<file path="src/rtl/mem_bus_pkg.sv">
// Shared types for the memory bus arbiter.
// Holds FSM state, grantee encoding and the wait-counter width.
package mem_bus_pkg;

    localparam int CNT_W = 4;

    typedef enum logic [1:0] {
        ST_IDLE   = 2'd0,
        ST_ACCESS = 2'd1,
        ST_HOLD   = 2'd2,
        ST_DONE   = 2'd3
    } state_t;

    typedef enum logic {
        GNT_FETCH = 1'b0,
        GNT_DATA  = 1'b1
    } gnt_t;

endpackage

</file>
<file path="src/rtl/mem_wait_counter.sv">
// Loadable down-counter used to time memory wait states.
// Ports: clk, rst (async clear), load/load_val, dec, zero flag.
module mem_wait_counter
    import mem_bus_pkg::*;
(
    input  logic             clk,
    input  logic             rst,
    input  logic             load,
    input  logic [CNT_W-1:0] load_val,
    input  logic             dec,
    output logic             zero
);

    logic [CNT_W-1:0] cnt;

    always_ff @(posedge clk or posedge rst) begin
        if (rst) begin
            cnt <= '0;
        end else if (load) begin
            cnt <= load_val;
        end else if (dec && cnt != '0) begin
            cnt <= cnt - 1'b1;
        end
    end

    assign zero = (cnt == '0);

endmodule

</file>
<file path="src/rtl/mem_bus_arbiter.sv">
// Shares one memory between instruction fetch and data load/store,
// inserting region-dependent wait states and driving OE_bar/WE_bar.
// Ports: CLK/RST, FETCH_* and DATA_* REQ/ACK requesters,
// MEM_* memory bus and strobes, BUSY while not idle.
module mem_bus_arbiter
    import mem_bus_pkg::*;
#(
    parameter logic [15:0] RAM_BASE       = 16'h8000,
    parameter int          ROM_READ_WAIT  = 1,
    parameter int          RAM_READ_WAIT  = 0,
    parameter int          RAM_WRITE_WAIT = 0
) (
    input  logic        CLK,
    input  logic        RST,
    input  logic        FETCH_REQ,
    input  logic [15:0] FETCH_ADDR,
    output logic        FETCH_ACK,
    output logic [7:0]  FETCH_DATA,
    input  logic        DATA_REQ,
    input  logic        DATA_WE,
    input  logic [15:0] DATA_ADDR,
    input  logic [7:0]  DATA_WDATA,
    output logic        DATA_ACK,
    output logic [7:0]  DATA_RDATA,
    output logic        DATA_ERR,
    output logic [15:0] MEM_ADDR,
    output logic [7:0]  MEM_WDATA,
    input  logic [7:0]  MEM_RDATA,
    output logic        MEM_OE_bar,
    output logic        MEM_WE_bar,
    output logic        BUSY
);

    localparam logic [CNT_W-1:0] ROM_RD_W = CNT_W'(ROM_READ_WAIT);
    localparam logic [CNT_W-1:0] RAM_RD_W = CNT_W'(RAM_READ_WAIT);
    localparam logic [CNT_W-1:0] RAM_WR_W = CNT_W'(RAM_WRITE_WAIT);

    state_t state, state_nx;
    gnt_t   gnt, last_gnt;
    logic   op_we, rom_wr;

    logic             grant, pick_data;
    logic [15:0]      req_addr;
    logic             req_we, req_ram;
    logic [CNT_W-1:0] wait_ld;
    logic             cnt_zero;

    // Grant decision; on a tie the side not served last wins.
    always_comb begin
        grant     = 1'b0;
        pick_data = 1'b0;
        if (state == ST_IDLE) begin
            if (FETCH_REQ && DATA_REQ) begin
                grant     = 1'b1;
                pick_data = (last_gnt == GNT_FETCH);
            end else if (FETCH_REQ) begin
                grant = 1'b1;
            end else if (DATA_REQ) begin
                grant     = 1'b1;
                pick_data = 1'b1;
            end
        end
        req_addr = pick_data ? DATA_ADDR : FETCH_ADDR;
        req_we   = pick_data & DATA_WE;
        req_ram  = (req_addr >= RAM_BASE);
        if (req_we) begin
            wait_ld = RAM_WR_W;
        end else if (req_ram) begin
            wait_ld = RAM_RD_W;
        end else begin
            wait_ld = ROM_RD_W;
        end
    end

    mem_wait_counter u_wait (
        .clk      (CLK),
        .rst      (RST),
        .load     (grant),
        .load_val (wait_ld),
        .dec      (state == ST_ACCESS),
        .zero     (cnt_zero)
    );

    always_comb begin
        state_nx = state;
        unique case (state)
            ST_IDLE:   if (grant) state_nx = ST_ACCESS;
            ST_ACCESS: if (cnt_zero) state_nx = op_we ? ST_HOLD : ST_DONE;
            ST_HOLD:   state_nx = ST_DONE;
            ST_DONE:   state_nx = ST_IDLE;
            default:   state_nx = ST_IDLE;
        endcase
    end

    always_ff @(posedge CLK or posedge RST) begin
        if (RST) begin
            state      <= ST_IDLE;
            gnt        <= GNT_FETCH;
            last_gnt   <= GNT_DATA;
            op_we      <= 1'b0;
            rom_wr     <= 1'b0;
            MEM_ADDR   <= '0;
            MEM_WDATA  <= '0;
            FETCH_DATA <= '0;
            DATA_RDATA <= '0;
        end else begin
            state <= state_nx;
            if (grant) begin
                gnt      <= pick_data ? GNT_DATA : GNT_FETCH;
                last_gnt <= pick_data ? GNT_DATA : GNT_FETCH;
                op_we    <= req_we;
                // ROM writes run the normal timing but never strobe WE
                rom_wr   <= req_we & ~req_ram;
                MEM_ADDR <= req_addr;
                if (pick_data) MEM_WDATA <= DATA_WDATA;
            end
            if (state == ST_ACCESS && cnt_zero && !op_we) begin
                if (gnt == GNT_DATA) begin
                    DATA_RDATA <= MEM_RDATA;
                end else begin
                    FETCH_DATA <= MEM_RDATA;
                end
            end
        end
    end

    // Strobes decode straight from state so reset releases them at once
    assign MEM_OE_bar = !(state == ST_ACCESS && !op_we);
    assign MEM_WE_bar = !(state == ST_ACCESS && op_we && !rom_wr);
    assign FETCH_ACK  = (state == ST_DONE) && (gnt == GNT_FETCH);
    assign DATA_ACK   = (state == ST_DONE) && (gnt == GNT_DATA);
    assign DATA_ERR   = DATA_ACK && rom_wr;
    assign BUSY       = (state != ST_IDLE);

endmodule

</file>
<file path="config.mk">
export PLATFORM = ihp-sg13g2
export DESIGN_NAME = mem_bus_arbiter
export DESIGN_NICKNAME = d
export VERILOG_FILES = /design/src/rtl/mem_bus_pkg.sv /design/src/rtl/mem_wait_counter.sv /design/src/rtl/mem_bus_arbiter.sv
export SDC_FILE = /design/constraint.sdc
export NUM_CORES = 1
export LEC_CHECK = 0
export BUFFER_PORTS_ARGS = -buffer_cell sg13g2_buf_2
export CORE_MARGIN = 20
export CORE_UTILIZATION = 44
export CTS_BUF_LIST = sg13g2_buf_4 sg13g2_buf_8 sg13g2_buf_16
export CTS_CLUSTER_SIZE = 8
export DETAILED_ROUTE_END_ITERATION = 16
export GPL_ROUTABILITY_DRIVEN = 0
export GPL_TIMING_DRIVEN = 1
export PLACE_DENSITY = 0.77
export SETUP_SLACK_MARGIN = 0.2
export SKIP_LAST_GASP = 1
export SYNTH_ARGS = -nofsm -noshare
export SYNTH_HDL_FRONTEND = slang
export SYNTH_HIERARCHICAL = 1
export SYNTH_SLANG_ARGS = --single-unit
</file>
<file path="constraint.sdc">
create_clock -name CLK -period 1.4 [get_ports CLK]
set_clock_uncertainty 0.15 [all_clocks]
set_input_delay 0.14 -clock CLK [delete_from_list [all_inputs] [get_ports CLK]]
set_output_delay 0.14 -clock CLK [all_outputs]
set_load 0.05 [all_outputs]
</file>
Yosys cells after proc, flatten, opt, wreduce, memory -nomap -nowiden
Index checks and enable logic that the tools add are counted.
- flip-flop bits (word level): 50
- latch bits: 0
- bits in writable memories: 0
- memory bits (read-only): 0
- output and inout port bits: 46
- word-level logic and storage cells: 62
- memories: 0
- add/sub/neg operators: 1
- multiply operators: 0
- divide/modulo/power cells: 0
- order comparisons: 1
- equal/unequal tests: 5
- shift operators: 0
- mux-type cells: 17
- bitwise operators: 5
- reductions and logical operators: 23
- operator list (operator ; number):
    greater-or-equal comparator 16 bit (second input constant) ; 1
    2-to-1 mux 16 bit ; 1
    2-to-1 mux 1 bit ; 11
    logical AND 1 bit ; 10
    2-to-1 mux 4 bit ; 2
    one-hot mux 2 bit (4 select lines) ; 1
    AND reduction 2 bit ; 4
    == test 2 bit (second input constant) ; 2
    logical NOT 1 bit ; 4
    logical NOT 4 bit ; 1
    2-to-1 mux 2 bit ; 2
    inequality test 2 bit (second input constant) ; 2
    nonzero test 2 bit ; 2
    nonzero test 4 bit ; 1
    subtractor 4 x 1 -> 4 bit (second input constant) ; 1
    NOT 1 bit ; 3
    AND 1 bit ; 2
    == test 2 x 1 -> 1 bit (second input constant) ; 1
    logical NOT 2 bit ; 1

Logic depth before layout (Yosys ltp)
Gate-level depths: netlist of run 1.
- depth after elaboration: 9
- depth in mapped cells: 8
- depth with buffers taken out: 6

By module
The synthesis of run 1 kept the hierarchy.
- modules (own cells, without submodules) (module ; instances ; cells each ; area an instance (um2) ; sequential area each (um2)):
    mem_bus_arbiter ; 1 ; 180 ; 3644.4 ; 2253.5
    mem_wait_counter ; 1 ; 27 ; 415.5 ; 196.0

Worst setup path before layout of run 1
No wires, ideal clock.
- kind: register to register
- from: register state[0]
- to: register FETCH_DATA[0]
- library setup time: 123 ps
- arrival: 1084 ps
- data required time: 1127 ps
- slack: 42 ps
- stages on the path, launching flop included: 5
- period minus slack after synthesis: 1358 ps
- cells stage by stage: dfrbpq_1 -> nor2b_2 -> nand2_2 -> nor3_2 -> mux2_1
- word-level cells in the longest chain between the ends: 4
- RTL lines (what ; RTL line ; source):
    start, declared ; mem_bus_arbiter.sv:38 ; state_t state, state_nx;
    start signal, assigned ; mem_bus_arbiter.sv:107 ; state <= state_nx;
    == test 2 x 1 -> 1 bit ; mem_bus_arbiter.sv:117 ; if (state == ST_ACCESS && cnt_zero && !op_we) begin
    logical AND 1 bit (2 in a row) ; mem_bus_arbiter.sv:117 ;
    AND reduction 2 bit (no line) ; - ;
    end signal, assigned ; mem_bus_arbiter.sv:104 ; FETCH_DATA <= '0;
    end signal, assigned ; mem_bus_arbiter.sv:121 ; FETCH_DATA <= MEM_RDATA;
    end, declared ; mem_bus_arbiter.sv:18 ; output logic [7:0] FETCH_DATA,
Every way passes these cells.
A chain may end at the register's enable or synchronous reset.

Worst setup path after layout of run 1
- from: register state[0]
- to: output MEM_WE_bar
- word-level cells in the longest chain between the ends: 4
- RTL lines (what ; RTL line ; source):
    == test 2 x 1 -> 1 bit ; mem_bus_arbiter.sv:129 ; assign MEM_WE_bar = !(state == ST_ACCESS && op_we && !rom_wr);
    logical AND 1 bit (2 in a row) ; mem_bus_arbiter.sv:129 ;
    logical NOT 1 bit ; mem_bus_arbiter.sv:129 ;
    end, declared ; mem_bus_arbiter.sv:30 ; output logic MEM_WE_bar,
Every way passes these cells.

==> results of run 1 <==
[cells by family after synthesis]
group | after synthesis
muxes | 24
and+or+nand+nor | 48
DFF | 50
AOI/OAI and AO/OA | 46
buffers and inverters | 38
other | 1
[worst min-delay path by stage]
stage / to / slack (ps) / cells after the start / startpoint
finish: u_wait/cnt[0] / 40 / 2 / RST
global route: DATA_RDATA[7] / 30 / 2 / RST
CTS: u_wait/cnt[0] / 30 / 2 / RST
detailed placement: rom_wr / 140 / 2 / rom_wr
global placement: state[0] / 130 / 1 / state[0]
floorplan: rom_wr / 70 / 1 / DATA_ADDR[15]
[worst max-delay path, stage by stage (launching register included)]
cell and delay (ps):
dfrbpq_2 220, nor2b_2 160, nand3b_1 140, buf_8 120
[routing by layer]
layer / up-vias / global-route usage [%] / routed length [um]
Metal1: 1113 / - / -
Metal2: 948 / 19.7 / 5440
Metal3: 76 / 11.8 / 4510
Metal4: 2 / 0.439 / 478
Metal5: - / 0 / 36
[layout by cell type (no fill, tap or decap), drive strengths merged]
cell type    synthesis  routed
nor2b                4       4
nor2                 2       2
dlygate4sd3          0      50
tielo                1       3
o21ai                8       8
a22oi               19      19
nor3                 3       3
and3                 2       2
or4                  2       2
a21oi               18      18
dfrbpq              50      50
inv                 28      34
mux2                24      24
nand2               23      23
nand3b               2       2
buf                 10     142
nand4                1       1
nand3                2       2
a21o                 1       1
and2                 2       2
nand2b               5       5
[cell usage after synthesis (3+ instances only)]
cell and n:
a21oi_1 17, a22oi_1 19, buf_1 4, buf_2 3, dfrbpq_1 50, inv_1 28, mux2_1 24, nand2_1 22
nand2b_1 4, nor2b_1 3, o21ai_1 8
[registers in the layout, summed over array words and instances, names as in the netlist]
signal,flops
MEM_ADDR,16
DATA_RDATA,8
FETCH_DATA,8
MEM_WDATA,8
u_wait/cnt,4
state,2
gnt,1
last_gnt,1
op_we,1
rom_wr,1
[repair_timing]
item / 4_1_cts / 5_1_grt
cloned: 0 / 0
endpoints found under the setup margin: 40 / 43
pin swaps: 1 / 7
setup buffers: 3 / 7
hold buffers: 50 / 0
resized for setup: 4 / 12
endpoints found under the hold margin: 43 / 0
[metrics by stage]
step           hold slack, ps  area (um^2)  cells  worst slack, ps
6_report                 37.0         6200    397              242
3_3_place_gp              134         5080    322              172
3_5_place_dp              138         5080    322              118
4_1_cts                  26.5         6100    390              204
2_1_floorplan            70.7         4080    209             54.6
5_1_grt                  28.5         6200    397              170
[power groups by stage]
stage / sequential (W) / combinational [W] / clock, W
floorplan: 0.00399 / 0.000860 / 0
global placement: 0.00312 / 0.00245 / 0
detailed placement: 0.00313 / 0.00249 / 0
CTS: 0.00311 / 0.00261 / 0.000565
global route: 0.00318 / 0.00285 / 0.000619
finish: 0.00313 / 0.00269 / 0.000552
[area by class of cell]
| class | count | area, um^2 |
|---|---|---|
| clock buffers | 9 | 131 |
| fillers | 351 | 2470 |
| flip-flops and latches | 50 | 2460 |
| inverters | 28 | 156 |
| multi-input cells | 118 | 1340 |
| repair buffers | 183 | 2060 |
| tie cells | 3 | 21.8 |
| clock inverters | 6 | 32.7 |
==> results.ini, run 1 <==
[outcome]
status = finished clean

[worst_setup_path]
cp-end-kind = output port
crit_type = reg -> out
startpoint_type = register
reg2reg_slack_ps = 240
crit_end = MEM_WE_bar
crit_fanout = 6
arrival_ps = 870
crit_start = state[0]
r2r-start = state[1]
rr_worst_depth = 7
r2r_end = MEM_ADDR[13]
cp.required_ps = 1110

[global_route]
overflow = 0
grt_pass1_vias = 2256
grt_usage_pct = 7.74
grt_max_degree = 9
antenna_found_initial = 0
grt_pass1_wl_mm = 15.3

[drt]
drc_errors = 0
drtIter0Drc = 185
routed_wirelength_mm = 10.5
vias = 2139
dr.pass1.iters = 4
ant_nets = 0
viasPerCell = 5.39
post_drt_wl_per_cell_um = 26.3

[power_and_ir_drop]
sw_frac_of_total_pct = 35.3
p_switching_w = 0.00225
comb_power_share_pct = 42.3
p_int_w = 0.00412
p_per_area_nw_per_um2 = 1030
pwr-share-clk_pct = 8.7
p_leak_nw = 217
ir_drop_uv = 11300
finalPower_w = 0.00637
sequentialPowerShare_pct = 49.1

[sta]
drv_fanout = 0
finalSetupViolCount = 0
rsz0062_at_grt = true
slew_viol_final = 0
post-route-period-util_pct = 82.7
timing.final.crit_period_ps = 1160
hold_viol = 0
tns_ps = 0
max_slew.worst_pin.slew_ps = 211
slew_headroom_pct = 91.6
max_freq_ghz = 0.864

[die]
fp-row-count = 24
initial_core_util_pct = 46.9
tapCellCount = 0
fp.coreArea_um2 = 8670
io_pins = 99
die_x_um = 136
die-area_um2 = 18500
dieHeight_um = 136

[synth]
ys_types = 28
syn_area_per_cell_um2 = 19.6
synth_mux_area_share_pct = 10.7
synth_simple_gate_area_share_pct = 10.8
syn_area_um2 = 4060
ys_warn_count = 4
synth_top_area_share_pct = 60.3
synth_xor_area_share_pct = 0
syn_inst = 207
synth_compound_area_share_pct = 11.3
synth.top_cells.by_area = dfrbpq_1 60%, mux2_1 11%, a22oi_1 5.1%, nand2_1 3.9%, a21oi_1 3.8%
yosysSeqAreaShare_pct = 60.3
synth_comb_area_leader = compound AO/OA/AOI/OAI gates
synth_top_area_cell = dfrbpq_1
synth-seq-cells = 50
postSynth.topFlopCell = dfrbpq_1

[hold_path]
hold_path_class = in -> async

[layout]
area_growth_syn_to_layout_pct = 52.6
nets = 446
antenna_cells = 0
layout-drive-gt1-share_pct = 33.2
utilization_pct = 71.5

[clock_tree]
h-tree-depth = 3
clkSlewWorstSetupHoldPaths_ps = 50
clkLatencyLatePin_ps = 230
cts-root-buf = buf_4
clockBufferDepth = 2
clock-sinks = 50
cts_buffers = 9
cts_tree = built

[placed_design]
io_buffers = 98
hpwlAfterDp_mm = 7.07

[run]
maxCapViolCount = 0

No activity file was read; power rests on OpenSTA's default activity.
==> inputs of run 2 (changes only) <==
--- a/config.mk
+++ b/config.mk
@@ -5,15 +5,16 @@
 export SDC_FILE = /design/constraint.sdc
 export NUM_CORES = 1
 export LEC_CHECK = 0
+export ABC_AREA = 1
 export BUFFER_PORTS_ARGS = -buffer_cell sg13g2_buf_2
 export CORE_MARGIN = 20
-export CORE_UTILIZATION = 44
+export CORE_UTILIZATION = 50
 export CTS_BUF_LIST = sg13g2_buf_4 sg13g2_buf_8 sg13g2_buf_16
 export CTS_CLUSTER_SIZE = 8
 export DETAILED_ROUTE_END_ITERATION = 16
 export GPL_ROUTABILITY_DRIVEN = 0
 export GPL_TIMING_DRIVEN = 1
-export PLACE_DENSITY = 0.77
+export PLACE_DENSITY = 0.81
 export SETUP_SLACK_MARGIN = 0.2
 export SKIP_LAST_GASP = 1
 export SYNTH_ARGS = -nofsm -noshare
==> constraint.sdc (replaced) <==
create_clock -name CLK -period 1.2 [get_ports CLK]
set_clock_uncertainty 0.15 [all_clocks]
set_input_delay 0.12 -clock CLK [delete_from_list [all_inputs] [get_ports CLK]]
set_output_delay 0.12 -clock CLK [all_outputs]
set_load 0.05 [all_outputs]
==> run 2 against run 1 <==
Compared with the run above: the flow now finishes with violations (setup timing); power up 28%; largest power group is now combinational logic; register-to-register slack lost 270 ps; combinational power grew 42%; routed wire length increased by 15%; clock-buffer cell count stayed put; clock power grew 20%; synthesized cell count increased by 43%; critical endpoint is now DATA_RDATA[6]; die area decreased by 3.0%; sequential share of layout area is 4.2 points lower.
==> results.ini, run 2 <==
[synth]
synth_top_area_cell = dfrbpq_1  ; unchanged
ys_warn_count = 4  ; unchanged
syn_area_per_cell_um2 = 15.0  ; was 19.6 um^2
synthTopCellsByCount = 80 x nand2_1, 60 x inv_1, 50 x dfrbpq_1  ; was 50 x dfrbpq_1, 28 x inv_1, 24 x mux2_1
synth-seq-cells = 50  ; unchanged
syn_area_um2 = 4420  ; was 4060 um^2
ys_types = 22  ; was 28
yosysMostFrequentCell = nand2_1  ; was dfrbpq_1
synth.top_cells.by_area = dfrbpq_1 55%, nand2_1 13%, nand3_1 7.8%, inv_1 7.4%, o21ai_1 5.1%  ; was dfrbpq_1 60%, mux2_1 11%, a22oi_1 5.1%, nand2_1 3.9%, a21oi_1 3.8%
yosysSeqAreaShare_pct = 55.4  ; was 60.3%
postSynth.topFlopCell = dfrbpq_1  ; unchanged
syn_inst = 295  ; was 207
synth_top_area_share_pct = 55.4  ; was 60.3%

[placed_design]
io_buffers = 98  ; unchanged
hpwlAfterDp_mm = 7.99  ; was 7.07 mm
place_ws_ps = -40.1  ; was 118 ps

[drt]
post_drt_wl_per_cell_um = 24.1  ; was 26.3 um
ant_nets = 0  ; unchanged
drtIter0Drc = 119  ; was 185
vias = 2668  ; was 2139
drc_errors = 0  ; unchanged
dr.pass1.iters = 4  ; unchanged
routed_wirelength_mm = 12.1  ; was 10.5 mm
viasPerCell = 5.33  ; was 5.39

[clock_tree]
clock-sinks = 50  ; unchanged
cts-root-buf = buf_4  ; unchanged
h-tree-depth = 3  ; unchanged
clkLatencyLatePin_ps = 230  ; about the same
cts_buffers = 9  ; unchanged
clkSlewWorstSetupHoldPaths_ps = 50  ; about the same
clockBufferDepth = 2  ; unchanged
cts_tree = built  ; unchanged

[worst_setup_path]
arrival_ps = 1170  ; was 870 ps
cp_cell_sequence = buf_4, inv_4, nor3_2, nand3_1, buf_2, o21ai_1  ; was nor2b_2, nand3b_1, buf_8
startpoint_type = register  ; unchanged
crit_fanout = 7  ; was 6
critical-path-top-delay-family = buffers and inverters  ; was simple AND/OR/NAND/NOR gates
rr_worst_depth = 6  ; was 7
cp.required_ps = 1140  ; was 1110 ps
crit_type = reg -> reg  ; was reg -> out
cpMaxStageDelayCell = dfrbpq_2  ; unchanged
cp.depth = 6  ; was 3
cp.buffers_inverters = 3  ; was 1
cp-end-kind = register  ; was output port
max_stage_delay_ps = 220  ; about the same

[layout]
largest_reg_flops = 16  ; unchanged
final_common_cell = buf_2  ; unchanged
multi_input_comb_area_um2 = 1640  ; was 1340 um^2
antenna_cells = 0  ; unchanged
nFillCells = 296  ; was 351
nets = 549  ; was 446
layout_common_cells = 102 x buf_2, 59 x inv_1, 57 x nand2_1, 46 x dfrbpq_1, 38 x nand3_1  ; was 101 x buf_2, 50 x dlygate4sd3_1, 45 x dfrbpq_1, 32 x inv_1
regArea_um2 = 2460  ; about the same
area_growth_syn_to_layout_pct = 56.7  ; was 52.6%
largest_register = MEM_ADDR  ; unchanged
layout-drive-gt1-share_pct = 36.3  ; was 33.2%

[power_and_ir_drop]
p_switching_w = 0.00304  ; was 0.00225 W
sequentialPowerShare_pct = 45.0  ; was 49.1%
sw_frac_of_total_pct = 37.4  ; was 35.3%
comb_power_share_pct = 46.8  ; was 42.3%
p_leak_nw = 168  ; was 217 nW
p_int_w = 0.00510  ; was 0.00412 W
p_per_area_nw_per_um2 = 1180  ; was 1030 nW/um^2
pwr-share-clk_pct = 8.1  ; was 8.7%
ir_drop_uv = 10200  ; was 11300 uV

[global_route]
grt_usage_pct = 8.86  ; was 7.74%
grt_pass1_wl_mm = 17.5  ; was 15.3 mm
grt_pass1_vias = 2581  ; was 2256
antenna_found_initial = 0  ; unchanged
grt_max_degree = 9  ; unchanged
overflow = 0  ; unchanged

[die]
fp.coreArea_um2 = 8490  ; was 8670 um^2
die-area_um2 = 18000  ; was 18500 um^2
fp-row-count = 24  ; unchanged
initial_core_util_pct = 52.1  ; was 46.9%
tapCellCount = 0  ; unchanged
dieHeight_um = 134  ; was 136 um
io_pins = 99  ; unchanged
die_x_um = 134  ; was 136 um

[sta]
hold_viol = 0  ; unchanged
setup_slack_ps = -28.7  ; was 242 ps
drv_fanout = 0  ; unchanged
slew_headroom_pct = 91.2  ; was 91.6%
rsz0062_at_grt = true  ; unchanged
max_slew.worst_pin.slew_ps = 221  ; was 211 ps
finalSetupViolCount = 4  ; was 0
holdWs_ps = 14.4  ; was 37.0 ps
post-route-period-util_pct = 102
timing.final.crit_period_ps = 1230
slew_viol_final = 0  ; unchanged
max_freq_ghz = 0.814

[hold_path]
hold_path_class = in -> reg  ; was in -> async
hold-path-cell-count = 5

[run]
maxCapViolCount = 0  ; unchanged

[outcome]
status = complete, but fails checks  ; was finished clean
violations = setup timing

==> run 2: cell type report <==
| cell class | instances | area share, % |
|---|---|---|
| Sequential cell | 50 | 35.5 |
| Timing Repair Buffer | 199 | 32.9 |
| Multi-Input combinational cell | 173 | 23.6 |
| Inverter | 60 | 5.24 |
| Clock buffer | 9 | 1.89 |
| Clock inverter | 7 | 0.550 |
| Tie cell | 3 | 0.314 |
==> run 2: kinds of logic (layout without fill, tap and decap cells) <==
kind of cell / count (synthesis) / count (layout) / synth area share (%)
simple gates: 135 / 135 / 24.6
buf+inv: 71 / 275 / 10.1
flops: 50 / 50 / 55.4
compound gates: 28 / 28 / 5.83
mux: 8 / 8 / 3.28
xor+xnor: 2 / 2 / 0.657
other cells: 1 / 3 / 0.164
==> run 2: stage by stage <==
step	utilization, %	cells	area [um^2]	TNS [ps]	power (W)
final	81.6	501	6930	-62.1	0.00814
after detailed placement	65.4	413	5550	-67.1	0.00689
after global placement	65.4	413	5550	0	0.00681
after CTS	80.1	490	6800	0	0.00799
after floorplan	-	297	4590	0	0.00594
after global routing	81.6	501	6930	-1090	0.00851
==> run 2: what timing repair did <==
action / in CTS / in global routing
endpoints found under the hold margin: 41 / 0
pin swaps: 10 / 13
hold buffers: 35 / 0
resized for setup: 55 / 9
setup endpoints to repair: 52 / 55
gates cloned: 0 / 0
setup buffers: 26 / 11
==> run 2: worst paths after layout <==
check,start,endpoint,slack [ps]
max,state[0],DATA_RDATA[6],-30
min,DATA_ADDR[8],MEM_ADDR[8],10
max reg2reg,state[0],DATA_RDATA[6],-30
min reg2reg,DATA_RDATA[1],DATA_RDATA[1],140
max in group asynchronous,RST,state[0],540
min in group asynchronous,RST,FETCH_DATA[6],20
==> run 2: power by group through the flow <==
stage	Clock [W]	Combinational [W]	Sequential, W
after floorplan	0	0.00123	0.00470
after global placement	0	0.00312	0.00369
after detailed placement	0	0.00320	0.00370
after CTS	0.000674	0.00365	0.00366
after global routing	0.000737	0.00406	0.00371
final	0.000660	0.00381	0.00367
==> run 2: metal layers <==
layer | wire, um | global-route usage, % | share of wire [%] | vias up
Metal4 | 779 | 0 | 6.4 | 3
Metal3 | 4380 | 11.2 | 36 | 91
Metal5 | 36 | 0 | 0.30 | -
Metal2 | 6890 | 26.3 | 57 | 1221
Metal1 | - | - | - | 1353
==> run 2: worst reg2reg max path: stages, from the launching register on <==
cell and delay (ps):
dfrbpq_2 220, buf_4 110, inv_4 30, nor3_2 110, nand3_1 200, buf_2 170, o21ai_1 110
==> inputs of run 3 (changes only) <==
--- a/config.mk
+++ b/config.mk
@@ -14,7 +14,7 @@
 export DETAILED_ROUTE_END_ITERATION = 16
 export GPL_ROUTABILITY_DRIVEN = 0
 export GPL_TIMING_DRIVEN = 1
-export PLACE_DENSITY = 0.81
+export PLACE_DENSITY = 0.9
 export SETUP_SLACK_MARGIN = 0.2
 export SKIP_LAST_GASP = 1
 export SYNTH_ARGS = -nofsm -noshare
==> run 3 against run 2 <==
Compared with the run above: the flow still finishes with violations (setup timing); cell count increased by 3.6%; largest cell class is now non-clock buffers; combinational power increased by 16%; fmax decreased by 7.9%; setup slack got worse by 110 ps.
==> results.ini, run 3 (synthesis gave the netlist of run 2 again) <==
[outcome]
status = complete, but fails checks  ; unchanged
violations = setup timing  ; unchanged

[layout]
stdcell_area_um2 = 7220  ; was 6930 um^2
nFillCells = 241  ; was 296
area_growth_syn_to_layout_pct = 63.3  ; was 56.7%
layout-drive-gt1-share_pct = 39.5  ; was 36.3%
antenna_cells = 0  ; unchanged
largest_reg_flops = 16  ; unchanged
layout_common_cells = 110 x buf_2, 57 x inv_1, 50 x nand2_1, 46 x buf_1, 45 x dfrbpq_1  ; was 102 x buf_2, 59 x inv_1, 57 x nand2_1, 46 x dfrbpq_1, 38 x nand3_1
largest_register = MEM_ADDR  ; unchanged
final_common_cell = buf_2  ; unchanged
nets = 567  ; was 549

[drt]
post_drt_wl_per_cell_um = 31.4  ; was 24.1 um
routed_wirelength_mm = 16.3  ; was 12.1 mm
dr.pass1.iters = 5  ; was 4
metal4WireLength_mm = 1.97  ; was 779 um
ant_nets = 0  ; unchanged
viasPerCell = 6.09  ; was 5.33
vias = 3162  ; was 2668
drc_errors = 0  ; unchanged
drtIter0Drc = 317  ; was 119
metal3_length_mm = 5.82  ; was 4.38 mm
metal2_length_mm = 8.48  ; was 6.89 mm

[worst_setup_path]
cp_cell_sequence = nor3_2, buf_2, nand2_2, buf_2, buf_2, inv_2, nand2_2, o21ai_1  ; was buf_4, inv_4, nor3_2, nand3_1, buf_2, o21ai_1
cpMaxStageDelayCell = dfrbpq_2  ; unchanged
crit_top_cell = buf_2
critical-path-top-delay-family = buffers and inverters  ; unchanged
startpoint_type = register  ; unchanged
cp.buffers_inverters = 4  ; was 3
max_stage_delay_ps = 220  ; about the same
arrival_ps = 1280  ; was 1170 ps
cp.required_ps = 1140  ; about the same
crit_fanout = 4  ; was 7
crit_type = reg -> reg  ; unchanged
cp-end-kind = register  ; unchanged

[sta]
post-route-period-util_pct = 111  ; was 102%
max_freq_ghz = 0.749  ; was 0.814 GHz
drv_fanout = 0  ; unchanged
timing.final.crit_period_ps = 1330  ; was 1230 ps
slew_viol_final = 0  ; unchanged
max_slew.worst_pin.slew_ps = 257  ; was 221 ps
hold_viol = 0  ; unchanged
setup_slack_ps = -134  ; was -28.7 ps
rsz0062_at_grt = true  ; unchanged
slew_headroom_pct = 89.8  ; was 91.2%
finalSetupViolCount = 48  ; was 4

[power_and_ir_drop]
p_leak_nw = 166  ; was 168 nW
ir_drop_uv = 8810  ; was 10200 uV
p_per_area_nw_per_um2 = 1230  ; was 1180 nW/um^2

[placed_design]
hpwlAfterDp_mm = 8.40  ; was 7.99 mm
dpl-instance-area_um2 = 5570  ; was 5550 um^2
io_buffers = 98  ; unchanged
place_ws_ps = -42.6  ; was -40.1 ps

[die]
io_pins = 99  ; unchanged
die-area_um2 = 18000  ; unchanged
fp-row-count = 24  ; unchanged
dieHeight_um = 134  ; unchanged
initial_core_util_pct = 52.1  ; unchanged
die_x_um = 134  ; unchanged
tapCellCount = 0  ; unchanged
fp.coreArea_um2 = 8490  ; unchanged

[clock_tree]
clkLatencyLatePin_ps = 230  ; about the same
h-tree-depth = 3  ; unchanged
clkSlewWorstSetupHoldPaths_ps = 50  ; about the same
clockBufferDepth = 2  ; unchanged
clock-sinks = 50  ; unchanged
cts_tree = built  ; unchanged
cts-root-buf = buf_4  ; unchanged
cts_buffers = 9  ; unchanged

[global_route]
grt_pass1_vias = 2967  ; was 2581
overflow = 0  ; unchanged
grt_usage_pct = 10.9  ; was 8.86%
antenna_found_initial = 0  ; unchanged
grt_max_degree = 9  ; unchanged
grt_pass1_wl_mm = 21.3  ; was 17.5 mm

[hold_path]
hold_path_class = in -> async  ; was in -> reg

[run]
maxCapViolCount = 0  ; unchanged

[run 3: changes by cell type in the layout (fill, tap and decap cells not counted), sizes merged]
| cell | previous run | this run |
|---|---|---|
| buf | 173 | 191 |
[run 3: layout make-up]
cell class / count / area, um^2 / area share [%]
tie: 3 / 21.8 / 0.302
inverter: 60 / 363 / 5.03
clock buffer: 9 / 131 / 1.81
multi-input combinational: 173 / 1680 / 23.2
clock inverter: 7 / 38.1 / 0.528
sequential: 50 / 2460 / 34.0
timing repair buffer: 217 / 2530 / 35.1
[run 3: report_power, final]
part,switching (W),internal [W]
Sequential,0.000350,0.00338
Combinational,0.00274,0.00168
Clock,0.000401,0.000295
Total,0.00349,0.00536
[run 3: stage by stage]
stage / hold WS [ps] / power (W) / setup TNS [ps] / cells / util (%)
after floorplan: 51.3 / 0.00594 / 0 / 297 / -
after global placement: 126 / 0.00680 / 0 / 416 / 65.4
after detailed placement: 129 / 0.00692 / -273 / 419 / 65.6
after CTS: 4.79 / 0.00813 / 0 / 502 / 80.8
after global routing: -1.56 / 0.00914 / -4190 / 519 / 85.0
final: 16.2 / 0.00885 / -2430 / 519 / 85.0
[run 3: per-layer routing]
metal | share of wire (%) | up-vias | track usage [%]
Metal1 | - | 1394 | -
Metal2 | 52 | 1519 | 30.9
Metal3 | 36 | 241 | 13.5
Metal4 | 12 | 8 | 1.86
Metal5 | 0.25 | - | 0
[run 3: worst reg2reg max path, delay by kind of cell, from the launching register on]
family                 cells  stage delay, ps
AO/OA/AOI/OAI              1             130
buffers and inverters      4             400
flip-flops                 1             220
AND/OR/NAND/NOR            3             310
[run 3: worst paths after layout]
| kind | cells after the start | startpoint | slack, ps | end |
|---|---|---|---|---|
| max | 8 | state[1] | -130 | rom_wr |
| min | 2 | RST | 20 | u_wait/cnt[0] |
| max reg2reg | 8 | state[1] | -130 | rom_wr |
| min reg2reg | 2 | MEM_ADDR[11] | 150 | MEM_ADDR[11] |
| max in group asynchronous | 4 | RST | 490 | FETCH_DATA[0] |
| min in group CLK | 5 | DATA_ADDR[7] | 20 | MEM_ADDR[7] |
[run 3: timing repair]
item | 4_1_cts | 5_1_grt
resized for setup | 59 | 36
hold endpoints to repair | 42 | 0
hold buffers | 35 | 0
setup endpoints to repair | 54 | 56
pin swaps | 12 | 12
setup buffers | 32 | 17
